`config.mk`:
```
export PLATFORM = asap7
export DESIGN_NAME = multicycle_control
export DESIGN_NICKNAME = d
export VERILOG_FILES = /design/src/rtl/multicycle_control.sv
export SDC_FILE = /design/constraint.sdc
export NUM_CORES = 1
export LEC_CHECK = 0
export BUFFER_PORTS_ARGS = -buffer_cell BUFx3_ASAP7_75t_R
export CORE_MARGIN = 2
export CORE_UTILIZATION = 51
export CORNER = TC
export CTS_BUF_LIST = BUFx16f_ASAP7_75t_R
export DETAILED_ROUTE_END_ITERATION = 12
export GPL_ROUTABILITY_DRIVEN = 0
export PLACE_DENSITY_LB_ADDON = 0.12
export SKIP_CTS_REPAIR_TIMING = 1
export SYNTH_ARGS = -nofsm -noshare
export SYNTH_HDL_FRONTEND = slang
export SYNTH_SLANG_ARGS = --single-unit
```
`constraint.sdc`:
```
# times in ps, capacitances in fF
create_clock -name clk -period 267 [get_ports clk]
set_input_delay 13.35 -clock clk [delete_from_list [all_inputs] [get_ports clk]]
set_output_delay 13.35 -clock clk [all_outputs]
set_load 3 [all_outputs]
```
`src/rtl/multicycle_control.sv`:
```
// multicycle_control: state sequencer for the multi-cycle MIPS datapath.
// Controls are decoded from State, qualified by Opcode and MemReady.
module multicycle_control #(
  parameter int WAIT_LIMIT = 15
) (
  input  logic       clk,
  input  logic       rst_n,
  input  logic [5:0] Opcode,
  input  logic       MemReady,
  output logic       PCWrite,
  output logic       PCWriteCond,
  output logic       IorD,
  output logic       MemRead,
  output logic       MemWrite,
  output logic       IRWrite,
  output logic [1:0] MemtoReg,
  output logic [1:0] RegDstn,
  output logic       RegWrite,
  output logic       ALUsrcA,
  output logic [1:0] ALUsrcB,
  output logic [1:0] ALUop,
  output logic [1:0] PCSource,
  output logic       Illegal,
  output logic       BusErr,
  output logic [3:0] State
);

  localparam int CW = (WAIT_LIMIT > 1) ? $clog2(WAIT_LIMIT + 1) : 1;
  localparam logic [CW-1:0] LIM = CW'(WAIT_LIMIT - 1);

  localparam logic [5:0] OP_R    = 6'b000000;
  localparam logic [5:0] OP_ADDI = 6'b001000;
  localparam logic [5:0] OP_LW   = 6'b100011;
  localparam logic [5:0] OP_SW   = 6'b101011;
  localparam logic [5:0] OP_ANDI = 6'b001100;
  localparam logic [5:0] OP_BEQ  = 6'b000100;
  localparam logic [5:0] OP_JAL  = 6'b000011;

  typedef enum logic [3:0] {
    S_FETCH  = 4'd0,
    S_DECODE = 4'd1,
    S_MEMADR = 4'd2,
    S_MEMRD  = 4'd3,
    S_MEMWB  = 4'd4,
    S_MEMWR  = 4'd5,
    S_EXEC   = 4'd6,
    S_ALUWB  = 4'd7,
    S_ADDIEX = 4'd8,
    S_ANDIEX = 4'd9,
    S_IMMWB  = 4'd10,
    S_BRANCH = 4'd11,
    S_JAL    = 4'd12
  } state_t;

  state_t        r_state;
  logic [CW-1:0] r_cnt;
  logic          w_wait;
  logic          w_tout;
  logic          w_hold;
  logic          w_legal;

  assign w_wait = (r_state == S_FETCH) ||
                  (r_state == S_MEMRD) ||
                  (r_state == S_MEMWR);
  assign w_tout = (WAIT_LIMIT > 0) && w_wait &&
                  !MemReady && (r_cnt == LIM);
  assign w_hold = w_wait && !MemReady && !w_tout;

  always_comb begin
    case (Opcode)
      OP_R, OP_ADDI, OP_LW, OP_SW,
      OP_ANDI, OP_BEQ, OP_JAL: w_legal = 1'b1;
      default:                 w_legal = 1'b0;
    endcase
  end

  always_ff @(posedge clk or negedge rst_n) begin
    if (!rst_n) begin
      r_state <= S_FETCH;
      r_cnt   <= '0;
    end else begin
      // Counter saturates so a disabled limit never wraps.
      if (!w_hold)
        r_cnt <= '0;
      else if (r_cnt != '1)
        r_cnt <= r_cnt + 1'b1;

      unique case (r_state)
        S_FETCH:
          if (MemReady) r_state <= S_DECODE;
        S_DECODE:
          case (Opcode)
            OP_LW, OP_SW: r_state <= S_MEMADR;
            OP_R:         r_state <= S_EXEC;
            OP_ADDI:      r_state <= S_ADDIEX;
            OP_ANDI:      r_state <= S_ANDIEX;
            OP_BEQ:       r_state <= S_BRANCH;
            OP_JAL:       r_state <= S_JAL;
            default:      r_state <= S_FETCH;
          endcase
        S_MEMADR:
          if (Opcode == OP_LW)
            r_state <= S_MEMRD;
          else if (Opcode == OP_SW)
            r_state <= S_MEMWR;
          else
            r_state <= S_FETCH;
        S_MEMRD:
          if (MemReady)
            r_state <= S_MEMWB;
          else if (w_tout)
            r_state <= S_FETCH;
        S_MEMWR:
          if (MemReady || w_tout) r_state <= S_FETCH;
        S_EXEC:   r_state <= S_ALUWB;
        S_ADDIEX: r_state <= S_IMMWB;
        S_ANDIEX: r_state <= S_IMMWB;
        default:  r_state <= S_FETCH;
      endcase
    end
  end

  always_comb begin
    PCWrite     = 1'b0;
    PCWriteCond = 1'b0;
    IorD        = 1'b0;
    MemRead     = 1'b0;
    MemWrite    = 1'b0;
    IRWrite     = 1'b0;
    MemtoReg    = 2'b00;
    RegDstn     = 2'b00;
    RegWrite    = 1'b0;
    ALUsrcA     = 1'b0;
    ALUsrcB     = 2'b00;
    ALUop       = 2'b00;
    PCSource    = 2'b00;
    Illegal     = 1'b0;
    BusErr      = 1'b0;
    State       = 4'd0;
    // Gating by rst_n keeps the FETCH decode quiet during reset.
    if (rst_n) begin
      State  = r_state;
      BusErr = w_tout;
      unique case (r_state)
        S_FETCH: begin
          MemRead = 1'b1;
          ALUsrcB = 2'b01;
          IRWrite = MemReady;
          PCWrite = MemReady;
        end
        S_DECODE: begin
          ALUsrcB = 2'b11;
          Illegal = !w_legal;
        end
        S_MEMADR: begin
          ALUsrcA = 1'b1;
          ALUsrcB = 2'b10;
        end
        S_MEMRD: begin
          IorD    = 1'b1;
          MemRead = 1'b1;
        end
        S_MEMWB: begin
          MemtoReg = 2'b01;
          RegWrite = 1'b1;
        end
        S_MEMWR: begin
          IorD     = 1'b1;
          MemWrite = 1'b1;
        end
        S_EXEC: begin
          ALUsrcA = 1'b1;
          ALUop   = 2'b10;
        end
        S_ALUWB: begin
          RegDstn  = 2'b01;
          RegWrite = 1'b1;
        end
        S_ADDIEX: begin
          ALUsrcA = 1'b1;
          ALUsrcB = 2'b10;
        end
        S_ANDIEX: begin
          ALUsrcA = 1'b1;
          ALUsrcB = 2'b10;
          ALUop   = 2'b11;
        end
        S_IMMWB: RegWrite = 1'b1;
        S_BRANCH: begin
          ALUsrcA     = 1'b1;
          ALUop       = 2'b01;
          PCWriteCond = 1'b1;
          PCSource    = 2'b01;
        end
        S_JAL: begin
          RegDstn  = 2'b10;
          MemtoReg = 2'b10;
          RegWrite = 1'b1;
          PCWrite  = 1'b1;
          PCSource = 2'b10;
        end
        default: State = r_state;
      endcase
    end
  end

endmodule

```
; Yosys cells after proc, flatten, opt, wreduce, memory -nomap -nowiden
; Cells that the tools add are included.
[totals]
input_bits = 9
ff_bits = 8
wordCells = 88
out_inout_bits = 24
[op_classes]
n_eq_ne = 24
mux = 41
addsub = 1
reduce_logical = 20
[ops]
columns = cell, n
row1 = 4-bit 2-to-1 mux, 7
row2 = 4-bit one-hot mux with 7 select lines, 1
row3 = "4-bit == test, second input constant", 6
row4 = 4-bit one-hot mux with 6 select lines, 1
row5 = 1-bit 2-to-1 mux, 19
row6 = "4-bit by 3-bit == test with 1-bit output, second input constant", 4
row7 = "6-bit by 4-bit == test with 1-bit output, second input constant", 2
row8 = "6-bit == test, second input constant", 2
row9 = 2-bit one-hot mux with 2 select lines, 3
row10 = 2-bit one-hot mux with 3 select lines, 2
row11 = 2-bit 2-to-1 mux, 5
row12 = "4-bit by 2-bit == test with 1-bit output, second input constant", 2
row13 = 2-bit OR reduction, 4
row14 = 7-bit OR reduction, 1
row15 = "6-bit by 2-bit == test with 1-bit output, second input constant", 1
row16 = "6-bit by 3-bit == test with 1-bit output, second input constant", 1
row17 = 6-bit logical NOT, 1
row18 = 3-bit 2-to-1 mux, 2
row19 = 5-bit OR reduction, 1
row20 = "4-bit by 1-bit adder with 4-bit output, second input constant", 1
row21 = "4-bit by 1-bit == test with 1-bit output, second input constant", 1
row22 = 4-bit logical NOT, 1
row23 = "2-bit by 1-bit inequality test with 1-bit output, second input constant", 2
row24 = "4-bit inequality test, second input constant", 1
row25 = other kinds (9), 15

; Depth between registers and ports, before layout
; Gate-level depths: netlist of run 1.
[logic_depth]
word_depth = 8
mapped_depth = 6
depth_no_buf = 5

; Least setup slack after synthesis of run 1
; No wires, ideal clock.
[synth_timing]
path_kind = flip-flop to output port
from = register r_state[2]
to = output PCWrite
required_time_ps = 253.6
n_path_buf = 0
path_slack_ps = 28.5
path_stages_with_launch = 5
t_arrival_ps = 225.2
path_cell_list = DFFASRHQNx1 > INVx1 > AND2x2 > AND4x1 > OR2x2
[synth_via]
elab_chain_len = 3
word_cells_on_any_way = 4
cone_classes = eq/ne: 1 / mux: 2 / reduce/logical: 1
[synth_rtl]
columns = element, line
row1 = "start, declared", 55  ; state_t r_state;
row2 = "start signal, assigned", 79  ; r_state <= S_FETCH;
row3 = "start signal, assigned", 90  ; if (MemReady) r_state <= S_DECODE;
row4 = "start signal, assigned", 93  ; OP_LW, OP_SW: r_state <= S_MEMADR;
row5 = 4-bit == test or 4-bit logical NOT (tied branches), 144  ; unique case (r_state)
row6 = 1-bit one-hot mux with 2 select lines (*), 144
row7 = 1-bit 2-to-1 mux (*), 141  ; if (rst_n) begin
row8 = "end, declared", 10  ; output logic PCWrite,
; Mark *: on every way between the ends. The rest lies on a longest branch, timed or not.

; Final worst setup path of run 1
; Same ends and word-level chain as after synthesis.

==> impl_results.md, run 1 <==
- Detailed Route Iter0 Violations: 43
- Static Leakage: 20.6 nW
- Seq cells post-synth: 8
- Leading cell type by number of instances after synthesis: AND2x2_ASAP7_75t_R
- Port Buffers: 32
- Share of the synthesized area in the top cell type: 23.4%
- Total clock buffers created by CTS: 3
- Crit path buf inv count: 2
- CP max-delay cell: DFFASRHQNx1_ASAP7_75t_R
- Clock net sink count: 8
- Ratio of cells with drive above 1 in the final layout: 57.0%
- Arr. time, crit path: 256 ps
- Post-synthesis instance area: 13.0 µm²
- Placeable core area: 24.1 µm²
- Clock latency at the later pin of the worst-skew pair: 35 ps
- Number of global-route vias before repair: 1,152
- Number of instances in the synthesized netlist: 112
- Outcome: finished, violations left
- Final Instance Count excl. Fillers: 201
- Wire length of the first global-routing pass: 534 µm
- Kind of path behind the tightest hold check: primary input to flip-flop
- Area of the die: 81.7 µm²
- Total wirelength of the detailed-routed design: 369 µm
- Initial DRT Pass Iterations: 3
- Total cell area at the placement stage: 17.2 µm²
- Delay of the slowest cell on the worst path: 75 ps
- Critical path class: flip-flop to output port
- Violated checks: setup timing
- Required arrival time at the worst endpoint: 254 ps
- Die boundary height: 9.04 µm
- Seq/Total Area, Yosys: 23.4%
- Ranking of synthesized cells by instance count: AND2x2_ASAP7_75t_R (13), OA21x2_ASAP7_75t_R (10), AND3x1_ASAP7_75t_R (9), AND4x1_ASAP7_75t_R (9), INVx1_ASAP7_75t_R (9)
- Number of ports placed on the die boundary: 33
- Length of routed M4 wiring: 32 µm
- Antenna diode count: 0
- Worst hold slack after final layout: 14.0 ps
- Endpoint type of the worst setup path: output port
- Measured slew at the worst slew-check pin: 65.3 ps
- GRT Residual Overflow: 0
- Sequence of cells on the critical path: INVx1 > AND2x2 > AND4x1 > OR2x2 > BUFx6f
- Number of nets at the end of the flow: 176
- Maximum number of buffers from clock root to sink: 2
- Power density cells: 21,000 mW/mm²
- Vias per cell: 6.29
- Family with the most delay on the worst path: simple AND/OR/NAND/NOR gates
- Relative area change from synthesis to final layout: 50.6%
- Die outline width: 9.04 µm
- M3 WL post-DR: 199 µm
- CTS root buf: BUFx16f_ASAP7_75t_R
- Reg-to-reg setup timing slack: 0.3 ps
- Max Cap Viol: 0
- Commonest register cell after synthesis: DFFASRHQNx1_ASAP7_75t_R
- Yosys synthesis warning count: 1
- Main area contributors after synthesis: DFFASRHQNx1_ASAP7_75t_R (23%), AND2x2_ASAP7_75t_R (8.8%), OA21x2_ASAP7_75t_R (7.9%)
- Number of standard-cell rows in the floorplan: 18
- Ys async rst share: 100%
- Antenna-violating nets left: 0
- Unrepaired setup endpoints after global routing: yes
- DRC violations left: 0
- Total count of max-transition violations in the final report: 0
- Worst Skew: 1.49 ps
- Largest net degree at the start of global routing: 21
- Synth Area per Inst: 0.116 µm²
- H-tree depth reported by CTS: 1
- Final worst-path cycle share: 101%
- Final core utilization: 80.9%
- Worst-path maximum fanout: 5
- Peak clock frequency supported by timing: 3710 MHz
- Number of setup violations in the final report: 1
- TritonCTS clock tree: done
- Vias post-DR: 1,264
- Effective utilization at floorplan: 53.7%
- Routed len/inst: 1.84 µm
- Number of different library cells in the post-synthesis netlist: 29
- Routed M2 length: 117 µm
- Crit start category: flip-flop
- Final critical path time including I/O delays and setup: 269 ps
- Clk slew on worst S/H paths: 8 ps
- Setup slack after layout: -2.49 ps
- Dominant cell type by area after synthesis: DFFASRHQNx1_ASAP7_75t_R
- Final design area excluding fillers: 19.5 µm²
- HPWL after detailed placement: 264 µm
- Max-Slew Margin vs Limit: 79.6%
- VDD IR-drop max: 10,300 µV
- Endpoints failing hold: 0
- Global-route usage over all layers: 5.05%
- Total placed cells including tap cells: 188
==> final cells by class <==
cell class | instances | area [µm²]
clock buffer | 3 | 0.962
fill | 125 | 4.62
inverter | 11 | 0.539
multi-input combinational | 83 | 8.84
sequential | 8 | 3.03
tap | 36 | 1.05
tie | 8 | 0.350
timing repair buffer | 52 | 4.75
==> state kept, by name, indices dropped and copies added (netlist names) <==
signal	flops
r_state	4
r_cnt	4
==> report_power, final <==
part,leakage [nW],switching (W),internal [W]
Clock,1.53,0.0000189,0.0000773
Combinational,17.9,0.000119,0.000139
Sequential,1.21,0.0000134,0.0000412
==> path summary, 6_finish.rpt <==
| path | startpoint | to | depth (start not counted) |
|---|---|---|---|
| max reg2reg | r_state[2] | r_state[2] | 7 |
| min reg2reg | r_cnt[2] | r_cnt[3] | 2 |
| max in group asynchronous | rst_n | r_cnt[1] | 3 |
| max | r_state[2] | PCWrite | 5 |
| min in group asynchronous | rst_n | r_state[2] | 3 |
| min | MemReady | r_cnt[0] | 3 |
==> cell families (layout without fill, tap and decap cells) <==
group           Yosys count  in the layout  share of synthesized area [%]
xor+xnor                  5              5                           6.30
simple gates             56             56                           41.1
compound gates           22             22                           18.7
buf+inv                  20             66                           10.2
other cells               1              8                          0.337
flops                     8              8                           23.4
==> cells in the final DEF, fill, tap and decap left out, types with 5 or more instances in the layout <==
master / synthesis / layout
TIEHIx1_ASAP7_75t_R: 1 / 8
OR3x1_ASAP7_75t_R: 5 / 5
AND3x1_ASAP7_75t_R: 9 / 9
BUFx3_ASAP7_75t_R: 1 / 46
OA21x2_ASAP7_75t_R: 10 / 10
DFFASRHQNx1_ASAP7_75t_R: 8 / 8
NOR2x1_ASAP7_75t_R: 6 / 6
AND2x2_ASAP7_75t_R: 13 / 10
AND4x1_ASAP7_75t_R: 9 / 9
INVx1_ASAP7_75t_R: 9 / 8
==> worst reg2reg max path, stage by stage (launching register included) <==
cell                     delay, ps
DFFASRHQNx1_ASAP7_75t_R         75
BUFx6f_ASAP7_75t_R              31
BUFx3_ASAP7_75t_R               19
AND4x1_ASAP7_75t_R              16
OR3x1_ASAP7_75t_R               35
AND3x4_ASAP7_75t_R              33
OR4x1_ASAP7_75t_R               33
OA21x2_ASAP7_75t_R              18
==> stage by stage <==
step	TNS, ps	setup WS, ps	total power (W)
6_report	-2.49	-2.49	0.000410
5_1_grt	-22.9	-7.09	0.000423
4_1_cts	-41.7	-19.2	0.000372
3_5_place_dp	0	18.4	0.000275
3_3_place_gp	0	21.2	0.000274
2_1_floorplan	0	28.5	0.000220
==> routing by layer <==
layer / part of all wire [%] / global-route usage, %
M2: 32 / 9.73
M3: 54 / 10.6
M4: 8.7 / 1.85
M5: 5.1 / 2.34
M6: 0 / 0
M7: 0 / 0
(Power assumes the default switching activity.)
==> run 2: changes to the inputs <==
--- a/config.mk
+++ b/config.mk
@@ -6,6 +6,7 @@
 export NUM_CORES = 1
 export LEC_CHECK = 0
 export BUFFER_PORTS_ARGS = -buffer_cell BUFx3_ASAP7_75t_R
+export CAP_MARGIN = 10
 export CORE_MARGIN = 2
 export CORE_UTILIZATION = 51
 export CORNER = TC
==> constraint.sdc (replaced) <==
# times in ps, capacitances in fF
create_clock -name clk -period 267 [get_ports clk]
set_input_delay 26.7 -clock clk [delete_from_list [all_inputs] [get_ports clk]]
set_output_delay 26.7 -clock clk [all_outputs]
set_load 3 [all_outputs]
==> run 2 against run 1 <==
Compared with the run above:
- the run still ends with setup timing unresolved
- routed wire length increased by 0.27%
- count of clock-buffer cells in the layout unchanged
- register-to-register slack improved by 12 ps
- total power increased by 4.3%
- clock power increased by 0.6%
- sequential power decreased by 2%
- maximum frequency decreased by 2.5%
- first-iteration DRC count increased by 9.3%
- global-route usage increased by 0.12 points
- largest cell class unchanged
==> impl_results.md, run 2 (synthesis results as in run 1) <==
- Outcome: finished, violations left (unchanged)
- Number of cells on the critical path: 5 (unchanged)
- Port Buffers: 32 (unchanged)
- Ratio of cells with drive above 1 in the final layout: 59.8% (was 57.0%)
- Sequence of cells on the critical path: BUFx6f > BUFx3 > XNOR2x2 > AND4x1 > BUFx3 (was INVx1 > AND2x2 > AND4x1 > OR2x2 > BUFx6f)
- Vias post-DR: 1,315 (was 1,264)
- Final critical path time including I/O delays and setup: 276 ps (was 269 ps)
- Max-Slew Margin vs Limit: 79.5% (was 79.6%)
- Registers with the most flip-flops: r_cnt: 4 flops, r_state: 4 flops (unchanged)
- Clock latency at the later pin of the worst-skew pair: 34 ps (was 35 ps)
- Antenna-violating nets left: 0 (unchanged)
- Setup slack after layout: -9.38 ps (was -2.49 ps)
- Violated checks: setup timing (unchanged)
- Critical path class: flip-flop to output port (unchanged)
- Endpoint type of the worst setup path: output port (unchanged)
- Maximum number of buffers from clock root to sink: 2 (unchanged)
- Antenna diode count: 0 (unchanged)
- Detailed Route Iter0 Violations: 47 (was 43)
- Required arrival time at the worst endpoint: 240 ps (was 254 ps)
- Max Cap Viol: 0 (unchanged)
- Initial DRT Pass Iterations: 2 (was 3)
- Top Usage Layer GRT: M3 (unchanged)
- GRT Residual Overflow: 0 (unchanged)
- M2 layer usage reported by global route: 9.60% (was 9.73%)
- M3 Resource Use GR: 11.0% (was 10.6%)
- Clk slew on worst S/H paths: 7 ps (was 8 ps)
- Number of ports placed on the die boundary: 33 (unchanged)
- Total clock buffers created by CTS: 3 (unchanged)
- Relative area change from synthesis to final layout: 55.5% (was 50.6%)
- Endpoints failing hold: 0 (unchanged)
- Most used cell along the critical path: BUFx3_ASAP7_75t_R
- Family with the most delay on the worst path: flip-flops (was simple AND/OR/NAND/NOR gates)
- GR Layer Usage M4: 1.33% (was 1.85%)
- Global-route usage over all layers: 5.17% (was 5.05%)
- Net switching power: 0.000158 W (was 0.000152 W)
- Unrepaired setup endpoints after global routing: yes (unchanged)
- Die boundary height: 9.04 µm (unchanged)
- Kind of path behind the tightest hold check: primary input to asynchronous set/reset pin (was primary input to flip-flop)
- Largest net degree at the start of global routing: 21 (unchanged)
- Worst Skew: 1.04 ps (was 1.49 ps)
- Crit path buf inv count: 3 (was 2)
- Peak clock frequency supported by timing: 3620 MHz (was 3710 MHz)
- Area of the die: 81.7 µm² (unchanged)
- Number of standard-cell rows in the floorplan: 18 (unchanged)
- Proportion of power drawn by combinational gates: 64.8% (was 63.2%)
- Number of global-route vias before repair: 1,164 (was 1,152)
- Wire length of the first global-routing pass: 540 µm (was 534 µm)
- Worst hold slack after final layout: 22.7 ps (was 14.0 ps)
- Vias per cell: 6.41 (was 6.29)
- Total cell area at the placement stage: 17.3 µm² (was 17.2 µm²)
- Number of nets at the end of the flow: 180 (was 176)
- FF-to-FF path depth: 6 (was 7)
- Worst-path maximum fanout: 6 (was 5)
- CP max-delay cell: DFFASRHQNx1_ASAP7_75t_R (unchanged)
- Final core utilization: 83.5% (was 80.9%)
- Total wirelength of the detailed-routed design: 370 µm (was 369 µm)
- Measured slew at the worst slew-check pin: 65.5 ps (was 65.3 ps)
- FILL cells: 120 (was 125)
- Arr. time, crit path: 250 ps (was 256 ps)
- Total count of max-transition violations in the final report: 0 (unchanged)
- Crit start category: flip-flop (unchanged)
- Delay of the slowest cell on the worst path: 81 ps (was 75 ps)
- CTS root buf: BUFx16f_ASAP7_75t_R (unchanged)
- Final design area excluding fillers: 20.1 µm² (was 19.5 µm²)
- Switching power as a share of total power: 36.9% (was 37.0%)
- Clock net sink count: 8 (unchanged)
- Clock power frac: 22.7% (was 23.5%)
- Most common library cell in the layout ignoring fill and taps: BUFx3_ASAP7_75t_R (unchanged)
- Most used cells in the layout excluding fill and tap cells: BUFx3_ASAP7_75t_R (44), AND2x2_ASAP7_75t_R (10), OA21x2_ASAP7_75t_R (10) (was BUFx3_ASAP7_75t_R (46), AND2x2_ASAP7_75t_R (10), OA21x2_ASAP7_75t_R (10))
- Static Leakage: 22.2 nW (was 20.6 nW)
- VDD IR-drop max: 10,700 µV (was 10,300 µV)
- Placeable core area: 24.1 µm² (unchanged)
- HPWL after detailed placement: 266 µm (was 264 µm)
- Proportion of power drawn by flip-flops and latches: 12.6% (was 13.3%)
- H-tree depth reported by CTS: 1 (unchanged)
- Die outline width: 9.04 µm (unchanged)
- TritonCTS clock tree: done (unchanged)
- Final worst-path cycle share: 104% (was 101%)
- Cell-internal power: 0.000269 W (was 0.000258 W)
- Number of setup violations in the final report: 8 (was 1)
- Routed len/inst: 1.80 µm (was 1.84 µm)
- Power density cells: 21,200 mW/mm² (was 21,000 mW/mm²)
- DRC violations left: 0 (unchanged)
- Effective utilization at floorplan: 53.7% (unchanged)
==> run 2: per-stage QoR <==
| stage | cells | setup WS [ps] | total power [W] | TNS (ps) |
|---|---|---|---|---|
| 2_1_floorplan | 119 | 15.1 | 0.000220 | 0 |
| 3_3_place_gp | 188 | 18.8 | 0.000277 | 0 |
| 3_5_place_dp | 188 | 14.1 | 0.000278 | 0 |
| 4_1_cts | 191 | -18.7 | 0.000376 | -79.5 |
| 5_1_grt | 205 | -13.4 | 0.000439 | -82.1 |
| 6_report | 205 | -9.38 | 0.000427 | -42.4 |
==> run 2: metal layers <==
layer | routed length, µm | up-vias | share of wire (%)
M5 | 27 | 0 | 7.3
M4 | 32 | 32 | 8.6
M6 | 0 | 0 | 0
M2 | 113 | 680 | 31
M1 | - | 499 | -
M7 | 0 | - | 0
M3 | 196 | 104 | 53
==> run 2: cell type report <==
| type | instances | area, µm² | area share, % |
|---|---|---|---|
| flip-flops and latches | 8 | 3.03 | 15.1 |
| well taps | 36 | 1.05 | 5.21 |
| repair buffers | 56 | 5.38 | 26.7 |
| tie cells | 8 | 0.350 | 1.74 |
| inverters | 11 | 0.569 | 2.82 |
| clock buffers | 3 | 0.962 | 4.78 |
| multi-input cells | 83 | 8.81 | 43.7 |
==> run 2: power by group through the flow <==
stage	clock network, W	registers (W)	logic [W]
after detailed placement	0	0.0000526	0.000225
after global placement	0	0.0000522	0.000224
final	0.0000968	0.0000537	0.000277
after global routing	0.0000987	0.0000547	0.000286
after floorplan	0	0.0000528	0.000167
after CTS	0.0000968	0.0000525	0.000227
==> run 2: worst paths after layout <==
path	startpoint	end	slack [ps]
setup / recovery	r_state[1]	MemRead	-9
hold / removal	rst_n	r_cnt[3]	23
setup reg to reg	r_state[1]	r_state[2]	12
hold reg to reg	r_cnt[2]	r_cnt[3]	83
max in group asynchronous	rst_n	r_state[1]	229
min in group clk	MemReady	r_cnt[0]	23
